===== src/rtl/traffic_pkg.sv =====
// rtl/traffic_pkg.sv - phase encoding and default durations shared by the controller and the lamp decoder
package traffic_pkg;

    typedef enum logic [1:0] {
        NS_GREEN  = 2'd0,
        NS_YELLOW = 2'd1,
        EW_GREEN  = 2'd2,
        EW_YELLOW = 2'd3
    } phase_t;

    localparam int GREEN_MIN_DEFAULT = 10;
    localparam int GREEN_MAX_DEFAULT = 30;
    localparam int YELLOW_T_DEFAULT  = 3;

    // Greens sit on even codes, yellows on odd codes.
    function automatic logic is_green(phase_t p);
        return ~p[0];
    endfunction

endpackage


===== src/rtl/traffic_fsm_if.sv =====
// rtl/traffic_fsm_if.sv - tick/sensor inputs and phase outputs of the intersection controller
interface traffic_fsm_if;
    import traffic_pkg::*;

    logic   tick;
    logic   ns_sensor;
    logic   ew_sensor;
    phase_t state;
    logic   phase_change;

    modport master (
        output tick, ns_sensor, ew_sensor,
        input  state, phase_change
    );

    modport slave (
        input  tick, ns_sensor, ew_sensor,
        output state, phase_change
    );

endinterface


===== src/rtl/traffic_fsm_phase_timer.sv =====
// rtl/traffic_fsm_phase_timer.sv - tick-gated saturating phase counter with synchronous clear
module phase_timer #(
    parameter int W   = 5,
    parameter int MAX = 30
) (
    input  logic         clk,
    input  logic         reset,
    input  logic         tick,
    input  logic         clear,
    output logic [W-1:0] count
);

    always_ff @(posedge clk or posedge reset) begin
        if (reset) begin
            count <= '0;
        end else if (clear) begin
            count <= '0;
        end else if (tick && (count != W'(MAX))) begin
            count <= count + 1'b1;
        end
    end

endmodule


===== src/rtl/traffic_fsm.sv =====
// rtl/traffic_fsm.sv - four-phase intersection sequencer driven by prescaler ticks and approach sensors
module traffic_fsm
    import traffic_pkg::*;
#(
    parameter int GREEN_MIN = GREEN_MIN_DEFAULT,
    parameter int GREEN_MAX = GREEN_MAX_DEFAULT,
    parameter int YELLOW_T  = YELLOW_T_DEFAULT
) (
    input  logic          clk,
    input  logic          reset,
    traffic_fsm_if.slave  bus
);

    localparam int TW = $clog2(GREEN_MAX + 1);
    localparam logic [TW-1:0] MIN_LAST = TW'(GREEN_MIN - 1);
    localparam logic [TW-1:0] MAX_LAST = TW'(GREEN_MAX - 1);
    localparam logic [TW-1:0] YEL_LAST = TW'(YELLOW_T - 1);

    phase_t          state_q;
    phase_t          state_d;
    logic            advance;
    logic            other_pend;
    logic            ns_pend;
    logic            ew_pend;
    logic            phase_change_q;
    logic [TW-1:0]   timer;

    phase_timer #(
        .W   (TW),
        .MAX (GREEN_MAX)
    ) u_timer (
        .clk   (clk),
        .reset (reset),
        .tick  (bus.tick),
        .clear (advance),
        .count (timer)
    );

    always_ff @(posedge clk or posedge reset) begin
        if (reset) begin
            state_q        <= NS_GREEN;
            phase_change_q <= 1'b0;
            ns_pend        <= 1'b0;
            ew_pend        <= 1'b0;
        end else begin
            state_q        <= state_d;
            phase_change_q <= advance;
            // Entering a green consumes that approach's request, even one arriving this cycle.
            ns_pend <= (advance && state_d == NS_GREEN) ? 1'b0 : (ns_pend | bus.ns_sensor);
            ew_pend <= (advance && state_d == EW_GREEN) ? 1'b0 : (ew_pend | bus.ew_sensor);
        end
    end

    always_comb begin
        state_d    = state_q;
        advance    = 1'b0;
        other_pend = (state_q == NS_GREEN) ? ew_pend : ns_pend;
        if (bus.tick) begin
            if (is_green(state_q)) begin
                advance = (timer == MAX_LAST) || ((timer >= MIN_LAST) && other_pend);
            end else begin
                advance = (timer == YEL_LAST);
            end
        end
        // The encoding runs in service order, so the successor is simply the next code.
        if (advance) begin
            state_d = phase_t'(state_q + 2'd1);
        end
    end

    assign bus.state        = state_q;
    assign bus.phase_change = phase_change_q;

endmodule


===== src/flat_wrapper.sv =====
// flat-port wrapper written by rule: the top's interface ports become plain ports
module traffic_fsm_flat import traffic_pkg::*;
#(
    parameter int GREEN_MIN = GREEN_MIN_DEFAULT,
    parameter int GREEN_MAX = GREEN_MAX_DEFAULT,
    parameter int YELLOW_T  = YELLOW_T_DEFAULT
)
  (clk, reset, bus_tick, bus_ns_sensor, bus_ew_sensor, bus_state, bus_phase_change);
  traffic_fsm_if bus_i ();
  input  logic clk;
  input  logic reset;
  input wire logic [$bits(bus_i.tick)-1:0] bus_tick;
  input wire logic [$bits(bus_i.ns_sensor)-1:0] bus_ns_sensor;
  input wire logic [$bits(bus_i.ew_sensor)-1:0] bus_ew_sensor;
  output wire logic [$bits(bus_i.state)-1:0] bus_state;
  output wire logic [$bits(bus_i.phase_change)-1:0] bus_phase_change;
  assign bus_i.tick = bus_tick;
  assign bus_i.ns_sensor = bus_ns_sensor;
  assign bus_i.ew_sensor = bus_ew_sensor;
  assign bus_state = bus_i.state;
  assign bus_phase_change = bus_i.phase_change;
  traffic_fsm #(.GREEN_MIN(GREEN_MIN), .GREEN_MAX(GREEN_MAX), .YELLOW_T(YELLOW_T)) u_core (.clk(clk), .reset(reset), .bus(bus_i));
endmodule

===== config.mk =====
export PLATFORM = asap7
export DESIGN_NAME = traffic_fsm_flat
export DESIGN_NICKNAME = d
export VERILOG_FILES = /design/src/rtl/traffic_pkg.sv /design/src/rtl/traffic_fsm_if.sv /design/src/rtl/traffic_fsm_phase_timer.sv /design/src/rtl/traffic_fsm.sv /design/src/flat_wrapper.sv
export SDC_FILE = /design/constraint.sdc
export NUM_CORES = 1
export LEC_CHECK = 0
export BUFFER_PORTS_ARGS = -buffer_cell BUFx2_ASAP7_75t_R
export CORE_AREA = 0.8 0.8 4.9 5.1
export CORNER = BC
export CTS_BUF_LIST = BUFx8_ASAP7_75t_R
export DETAILED_ROUTE_END_ITERATION = 10
export DIE_AREA = 0 0 5.7 5.9
export GPL_TIMING_DRIVEN = 0
export PLACE_DENSITY = 0.73
export SLEW_MARGIN = 0
export SYNTH_ARGS = -nofsm -noshare
export SYNTH_HDL_FRONTEND = slang
export SYNTH_HIERARCHICAL = 1
export SYNTH_MINIMUM_KEEP_SIZE = 0
export SYNTH_SLANG_ARGS = --single-unit

===== constraint.sdc =====
# times in ps, capacitances in fF
create_clock -name clk -period 400 [get_ports clk]
set_input_delay 20 -clock clk [delete_from_list [all_inputs] [get_ports clk]]
set_output_delay 20 -clock clk [all_outputs]
set_load 1 [all_outputs]

Word-level counts from Yosys, hierarchy flattened
Cells that the tools add are included.

cells by class
  magnitude comparators = 1
  eq/ne operators = 4
  add/sub/neg operators = 2
  shift-type cells = 0
  reductions and logical operators = 8
  mux-type cells = 8
  bitwise operators = 2
  divide/modulo/power cells = 0
  $mul = 0

operators with widths
  kind                                                  count
  2-to-1 mux 5 bit                                      2
  adder 5 x 1 -> 5 bit (second input constant)          1
  == test 5 x 2 -> 1 bit (second input constant)        1
  == test 5 bit (second input constant)                 1
  >= comparator 5 x 4 -> 1 bit (second input constant)  1
  2-to-1 mux 1 bit                                      5
  != test 5 bit (second input constant)                 1
  logical AND 1 bit                                     4
  logical NOT 2 bit                                     2
  adder 2 x 1 -> 2 bit (second input constant)          1
  == test 2 bit (second input constant)                 1
  2-to-1 mux 2 bit                                      1
  OR 1 bit                                              2
  nonzero test 2 bit                                    1
  logical OR 1 bit                                      1

word-level totals
  input port bits = 5
  memory bits (read-only) = 0
  bits in writable memories = 0
  word-level logic and storage cells = 30
  register bits after elaboration = 10
  memories kept = 0
  latch bits = 0

Longest topological paths before layout
Gate-level depths: netlist of the first run.

  depth after elaboration = 10
  depth in mapped cells = 8

Hierarchy
The synthesis of the first run kept the hierarchy.

modules (own cells, without submodules)
  module       cells an instance  instances  area an instance (sq um)
  traffic_fsm  30                 1          4.199
  phase_timer  30                 1          4.170

Least setup slack after synthesis of the first run
OpenSTA, ideal clock, no wires.

  kind = register -> register
  start point = reg u_core.u_timer.count[2]
  end point = reg u_core.u_timer.count[4]
  arrival time = 209.3 ps
  setup time = 14.7 ps
  data required time = 385.3 ps
  buffers on the path = 0
  cell stages (with the launch flop) = 9
  clock period less this slack = 224.0 ps
  setup slack = 176.0 ps
  path through = DFFASRHQNx1 INVx1 OR3x1 AO21x1 AO221x1 OA211x2 INVx1 AND5x1 AO21x1

between the ends
  word-level cells in the longest chain between the ends = 6

ends and longest elaborated chain
  element                                                 line                           text
  from (decl)                                             traffic_fsm_phase_timer.sv:10  output logic [W-1:0] count
  from (signal assigned)                                  traffic_fsm_phase_timer.sv:19  count <= count + 1'b1;
  >= comparator 5 x 4 -> 1 bit                            traffic_fsm.sv:60              advance = (timer == MAX_LAST) || ((timer >= MIN_LAST) && other_pend);
  logical AND 1 bit                                       traffic_fsm.sv:60
  logical OR 1 bit                                        traffic_fsm.sv:60
  2-to-1 mux 1 bit *                                      traffic_fsm.sv:59              if (is_green(state_q)) begin
  2-to-1 mux 1 bit *                                      traffic_fsm.sv:58              if (bus.tick) begin
  via u_core.advance                                      traffic_fsm.sv:21              logic advance;
  2-to-1 mux 5 bit or nonzero test 2 bit (tied branches)  n/a

Mark *: on every way through the listed nets, which the timed path passes. The rest lies on a longest branch. The select of a mux whose other input is x is not followed.
A chain may end at the register's enable or synchronous reset.

Worst setup path in the final report of the first run
Ends and elaborated chain as after synthesis.

==> results.json, run 1 <==
{
  "outcome": "finished, final reports clean",
  "final_area_um2": 10.85,
  "die-area_um2": 33.63,
  "startpoint": "u_core/u_timer/count[2]$_DFFE_PP0P_",
  "synth_top_area_share": 0.4530,
  "drive_above_1_share": 0.2840,
  "totalWireLength_um": 127,
  "tightest_slew_ps": 44.31,
  "drv_cap": 0,
  "synth.distinct_cells": 23,
  "cts-htree-levels": 1,
  "route.detailed.drc": 0,
  "start_util": 0.5102,
  "synth_top_area_cell": "DFFASRHQNx1",
  "clock_path_buffers": 2,
  "track_usage": 0.05387,
  "grt_max_degree": 10,
  "powerDensity_nw_per_um2": 20160,
  "holdCritPathClass": "in -> async",
  "fin_setup_tns_ps": 0,
  "crit_path_cell_trace": "INVx1 -> OR3x1 -> AO21x1 -> AO221x1 -> OA211x2 -> INVx1 -> AND5x1 -> AO21x1",
  "r2r-end": "u_core/u_timer/count[4]$_DFFE_PP0P_",
  "r2r-start": "u_core/u_timer/count[2]$_DFFE_PP0P_",
  "pre_cts_slack_ps": 165.0,
  "core.rowCount": 15,
  "yosysWarnings": 34,
  "drtIter0Drc": 27,
  "fin_skew_ps": 0.7039,
  "gp_congestion": 0.4933,
  "cpLargestDelayFamily": "compound AO/OA/AOI/OAI gates",
  "wl_m3_um": 60,
  "leakagePower_nw": 5.070,
  "ant_nets": 0,
  "reg2reg_depth": 8,
  "postPlaceCellArea_um2": 10.10,
  "rsz0062_at_grt": "false",
  "diodes": 0,
  "cp-start-kind": "flop",
  "finalSetupViolCount": 0,
  "netlist_area_um2": 8.369,
  "viasPerCell": 5.333,
  "via_count": 592,
  "critPathRequiredTime_ps": 418,
  "dp_hpwl_um": 100.7,
  "synth_commonest_cells": "11 x INVx1, 10 x DFFASRHQNx1, 4 x AND3x1, 4 x AO21x1, 4 x INVx2",
  "slew_headroom": 0.8615,
  "clock_latency_ps": 31,
  "timing.final.crit_share": 0.5958,
  "crit_path_end_kind": "flop",
  "core-area_um2": 16.40,
  "cts_buffers": 3,
  "critPathCapture": "u_core/u_timer/count[4]$_DFFE_PP0P_",
  "arrival_ps": 257,
  "clk_pin_slew_worst_paths_ps": 8,
  "numPortBuffers": 7,
  "cpPeakStageDelay_ps": 53,
  "synth_most_common_cell": "INVx1",
  "syn_to_final_growth_pct": 29.62,
  "path_buf_inv": 2,
  "cts_tree": "done",
  "synth_ff_type": "DFFASRHQNx1",
  "synth_seq_cells": 10,
  "async_flop_share": 1.000,
  "cts.repair.resized": 0,
  "grt_pass1_wl_um": 223,
  "globalRoute.totalOverflow": 0,
  "postSynthCellCount": 60,
  "finish.utilization": 0.6613,
  "crit_fanout": 5,
  "fin_crit_ps": 238.3,
  "die_h_um": 5.900,
  "ir_worst_vdd_v": 0.003911,
  "ios": 8,
  "first_pass_iters": 2,
  "wire_per_inst_um": 1.144,
  "max_freq_ghz": 4.196,
  "cts.sinks": 10,
  "synth_area_per_cell_um2": 0.1395,
  "slowest_stage": "DFFASRHQNx1",
  "rrSetupSlack_ps": 162,
  "m2_length_um": 56,
  "crit_cells": 8,
  "synth.area.top_cells": "DFFASRHQNx1 45%, INVx1 5.7%, AND3x1 4.2%, AO21x1 4.2%, OA211x2 4.2%",
  "wl_m4_um": 5,
  "final_net_count": 88,
  "hold_viol_final": 0,
  "yosysSeqAreaShare": 0.4530,
  "setup_slack_ps": 161.7,
  "slew_violations": 0,
  "cts-root-buf": "BUFx8",
  "die_w_um": 5.700,
  "path_class": "reg -> reg",
  "grt_pass1_vias": 553
}
## layout by cell type, fill, tap and decap left out
| cell | synthesis | final |
|---|---|---|
| BUFx8 | 0 | 3 |
| AOI22x1 | 2 | 2 |
| AOI211x1 | 1 | 1 |
| AND4x2 | 1 | 1 |
| AND4x1 | 1 | 1 |
| TIEHIx1 | 2 | 10 |
| AND5x1 | 1 | 1 |
| OAI21x1 | 1 | 1 |
| OA211x2 | 3 | 3 |
| AO221x1 | 1 | 1 |
| XNOR2x2 | 1 | 1 |
| NAND2x1 | 1 | 1 |
| OR5x1 | 2 | 2 |
| AO21x1 | 4 | 4 |
| OR3x1 | 2 | 2 |
| AND3x1 | 4 | 4 |
| NOR2x1 | 3 | 3 |
| NAND3x1 | 2 | 2 |
| BUFx2 | 0 | 10 |
| INVx1 | 11 | 11 |
| INVx2 | 4 | 4 |
| NOR3x1 | 1 | 1 |
| OR2x2 | 1 | 1 |
| XNOR2x1 | 1 | 1 |
| DFFASRHQNx1 | 10 | 10 |
## worst min-delay path: stages
cell and delay [ps]:
BUFx2 10, BUFx2 13, INVx1 14
## what timing repair did
item	4_1_cts	5_1_grt
endpoints found under the hold margin	12	0
hold buffers	3	0
setup buffers	0	0
## sequential cells by signal (all words and copies together) (netlist names)
name	count
u_core/bus.state	2
u_core/u_timer/count	5
u_core/ew_pend	1
u_core/bus.phase_change	1
u_core/ns_pend	1
## cells by family after synthesis
family	Yosys count	share of synthesized area
simple gates	19	0.2404
buf+inv	15	0.08537
compound gates	12	0.1707
flops	10	0.4530
xor+xnor	2	0.04007
other cells	2	0.01045
## worst min path at each step
stage,from,slack [ps],endpoint,cells past startpoint
final,reset,5,u_core/u_timer/count[4]$_DFFE_PP0P_,3
after global routing,reset,7,u_core/u_timer/count[4]$_DFFE_PP0P_,3
after CTS,reset,6,u_core/u_timer/count[4]$_DFFE_PP0P_,3
after detailed placement,reset,30,u_core/u_timer/count[4]$_DFFE_PP0P_,2
after global placement,reset,30,u_core/u_timer/count[4]$_DFFE_PP0P_,2
after floorplan,reset,18,u_core/bus.phase_change$_DFF_PP0_,1
## routing by layer
metal	up-vias	GRT usage	part of all wire
M1	236	-	-
M2	324	0.1163	0.44
M3	27	0.09665	0.47
M4	5	0.01108	0.039
M5	0	0.04336	0.047
M6	0	0	0
M7	-	0	0
## cell type report
class	instances	area, um2
Sequential cell	10	3.791
Tie cell	10	0.4374
Fill cell	96	5.555
Inverter	15	0.7144
Clock buffer	3	0.5249
Timing Repair Buffer	10	0.7290
Multi-Input combinational cell	33	3.776
Tap cell	30	0.8748
## through the flow
step | power, mW | cells | hold WS [ps]
finish | 0.2187 | 111 | 5.425
floorplan | 0.1567 | 68 | 17.79
global placement | 0.1711 | 105 | 30.30
CTS | 0.2194 | 111 | 5.842
detailed placement | 0.1722 | 105 | 30.41
global route | 0.2280 | 111 | 6.519
## report_power, final
group / total [mW] / leakage, nW / internal [mW] / switching (mW)
combinational: 0.0931 / 3.46 / 0.0446 / 0.0485
sequential: 0.0792 / 1.15 / 0.0575 / 0.0217
clock: 0.0464 / 0.457 / 0.0338 / 0.0126
(Power assumes the default switching activity.)
==> run 2: changes to the inputs <==
==> constraint.sdc (replaced) <==
# times in ps, capacitances in fF
create_clock -name clk -period 220 [get_ports clk]
set_input_delay 11 -clock clk [delete_from_list [all_inputs] [get_ports clk]]
set_output_delay 11 -clock clk [all_outputs]
set_load 1 [all_outputs]
==> run 2 against run 1 <==
Net effect:
- setup slack worse by 160 ps
- global-route usage is 0.26 points higher
- the run now ends with negative setup slack unresolved
- core utilization up 5.5 points
- clock power is 130% higher
- final cell count is 8.1% higher
- critical endpoint is now u_core/u_timer/count[3]$_DFFE_PP0P_
- sequential share of layout area fell by 2.7 points
- critical path depth unchanged
- worst hold slack got worse by 2.7 ps
- combinational power rose by 130%
- wire length increased by 10%
==> results.json, run 2 (synthesis gave the netlist of run 1 again) <==
{
  "top_register": "u_core/u_timer/count",
  "reg2reg_depth": 8,
  "final_net_count": 96,
  "layout_common_cells": "11 x BUFx2, 10 x DFFASRHQNx1, 10 x TIEHIx1",
  "clock_latency_ps": 32,
  "finalSetupViolCount": 1,
  "postPlaceCellArea_um2": 10.13,
  "outcome": "finished, violations left",
  "setup_slack_ps": -1.068,
  "rsz0062_at_grt": "true",
  "arrival_ps": 240,
  "hold_path.startpoint": "bus_ew_sensor",
  "diodes": 0,
  "route.detailed.drc": 0,
  "crit_path_end_kind": "flop",
  "viasPerCell": 5.267,
  "pwr-share-comb": 0.469,
  "slew_violations": 0,
  "clock_path_buffers": 2,
  "cts_buffers": 3,
  "numPortBuffers": 7,
  "drive_above_1_share": 0.3889,
  "start_util": 0.5102,
  "ant_nets": 0,
  "slew_headroom": 0.8614,
  "cts-htree-levels": 1,
  "leakagePower_nw": 5.895,
  "layout_commonest_cell": "BUFx2",
  "cts_tree": "done",
  "r2r-end": "u_core/u_timer/count[3]$_DFFE_PP0P_",
  "globalRoute.totalOverflow": 0,
  "cts.sinks": 10,
  "die_h_um": 5.900,
  "grt_pass1_vias": 590,
  "timing.final.crit_share": 1.005,
  "first_pass_iters": 2,
  "ir_worst_vdd_v": 0.009319,
  "via_count": 632,
  "holdCritPathClass": "in -> reg",
  "track_usage": 0.05650,
  "max_freq_ghz": 4.524,
  "r2r-start": "u_core/u_timer/count[0]$_DFFE_PP0P_",
  "switchingPower_uw": 164.4,
  "violations": "negative setup slack",
  "core.rowCount": 15,
  "clk_pin_slew_worst_paths_ps": 9,
  "totalWireLength_um": 140,
  "cts-root-buf": "BUFx8",
  "switching_share": 0.3552,
  "min_to": "u_core/ew_pend$_DFF_PP0_",
  "dp_hpwl_um": 104,
  "rrSetupSlack_ps": -1,
  "cp-start-kind": "flop",
  "gp_congestion": 0.4918,
  "n_fill_cell": 89,
  "largest_reg_flops": 5,
  "hold_depth": 4,
  "p_clk_frac": 0.233,
  "final_area_um2": 11.75,
  "wire_per_inst_um": 1.167,
  "crit_fanout": 6,
  "critPathRequiredTime_ps": 239,
  "syn_to_final_growth_pct": 40.42,
  "drtIter0Drc": 29,
  "powerDensity_nw_per_um2": 39390,
  "holdWs_ps": 2.736,
  "power.internal_uw": 298.5,
  "core-area_um2": 16.40,
  "grt_pass1_wl_um": 244,
  "ios": 8,
  "fin_crit_ps": 221.1,
  "hold_viol_final": 0,
  "tightest_slew_ps": 44.35,
  "fin_skew_ps": 0.8897,
  "die_w_um": 5.700,
  "path_class": "reg -> reg",
  "drv_cap": 0,
  "die-area_um2": 33.63,
  "seq_power_share": 0.298,
  "grt_max_degree": 10
}
## run 2: cell types whose count changed in the layout (fill, tap and decap cells not counted), sizes merged
cell,previous run,this run
BUF,13,22
## run 2: final cells by class
class / instances / area, um2 / area share
Clock buffer: 4 / 0.6998 / 0.05955
Inverter: 15 / 0.7436 / 0.06328
Sequential cell: 10 / 3.791 / 0.3226
Tap cell: 30 / 0.8748 / 0.07444
Timing Repair Buffer: 18 / 1.414 / 0.1203
Tie cell: 10 / 0.4374 / 0.03722
Multi-Input combinational cell: 33 / 3.791 / 0.3226
## run 2: power by group through the flow
stage | combinational [mW] | sequential, mW | clock, mW
after detailed placement | 0.169 | 0.147 | 0
after CTS | 0.210 | 0.138 | 0.108
after global routing | 0.228 | 0.140 | 0.111
after floorplan | 0.146 | 0.141 | 0
final | 0.217 | 0.138 | 0.108
after global placement | 0.167 | 0.146 | 0
## run 2: how the worst max path moves through the flow
stage	from	to	slack [ps]	depth (start not counted)
after floorplan	u_core/u_timer/count[1]$_DFFE_PP0P_	u_core/u_timer/count[3]$_DFFE_PP0P_	-2	8
after detailed placement	u_core/u_timer/count[1]$_DFFE_PP0P_	u_core/u_timer/count[3]$_DFFE_PP0P_	-12	8
after global placement	u_core/u_timer/count[1]$_DFFE_PP0P_	u_core/u_timer/count[3]$_DFFE_PP0P_	-11	8
after CTS	u_core/u_timer/count[0]$_DFFE_PP0P_	u_core/u_timer/count[3]$_DFFE_PP0P_	-0.2	8
final	u_core/u_timer/count[0]$_DFFE_PP0P_	u_core/u_timer/count[3]$_DFFE_PP0P_	-1	8
after global routing	u_core/u_timer/count[0]$_DFFE_PP0P_	u_core/u_timer/count[3]$_DFFE_PP0P_	-5	8
## run 2: critical path, stage by stage, from the launching register on
cell and delay, ps:
DFFASRHQNx1 51, INVx2 17, OR3x1 14, AO21x1 13, AO221x1 22, OA211x2 26
OR2x2 18, AND4x1 26, OA211x2 21
## run 2: per-stage QoR
step	instances	TNS [ps]	util	worst slack (ps)	total power, mW
2_1_floorplan	68	-4.044	-	-2.413	0.2871
3_3_place_gp	105	-31.93	0.6178	-11.49	0.3134
3_5_place_dp	105	-34.33	0.6178	-12.24	0.3157
4_1_cts	119	-0.2368	0.7111	-0.2368	0.4568
5_1_grt	120	-8.803	0.7164	-5.322	0.4790
6_report	120	-1.068	0.7164	-1.068	0.4629
## run 2: timing repair
action / CTS / global route
hold buffers: 4 / 0
setup buffers: 6 / 1
setup endpoints to repair: 3 / 3
pin swaps: 1 / 0
gates resized for setup: 1 / 0
hold endpoints to repair: 12 / 0
## run 2: layer usage
layer	part of all wire	track usage	vias up	wire length [um]
M4	0.064	0.008621	7	9
M3	0.49	0.1065	38	68
M7	0	0	-	0
M1	-	-	252	-
M2	0.41	0.1294	335	57
M6	0	0	0	0
M5	0.029	0.03285	0	4
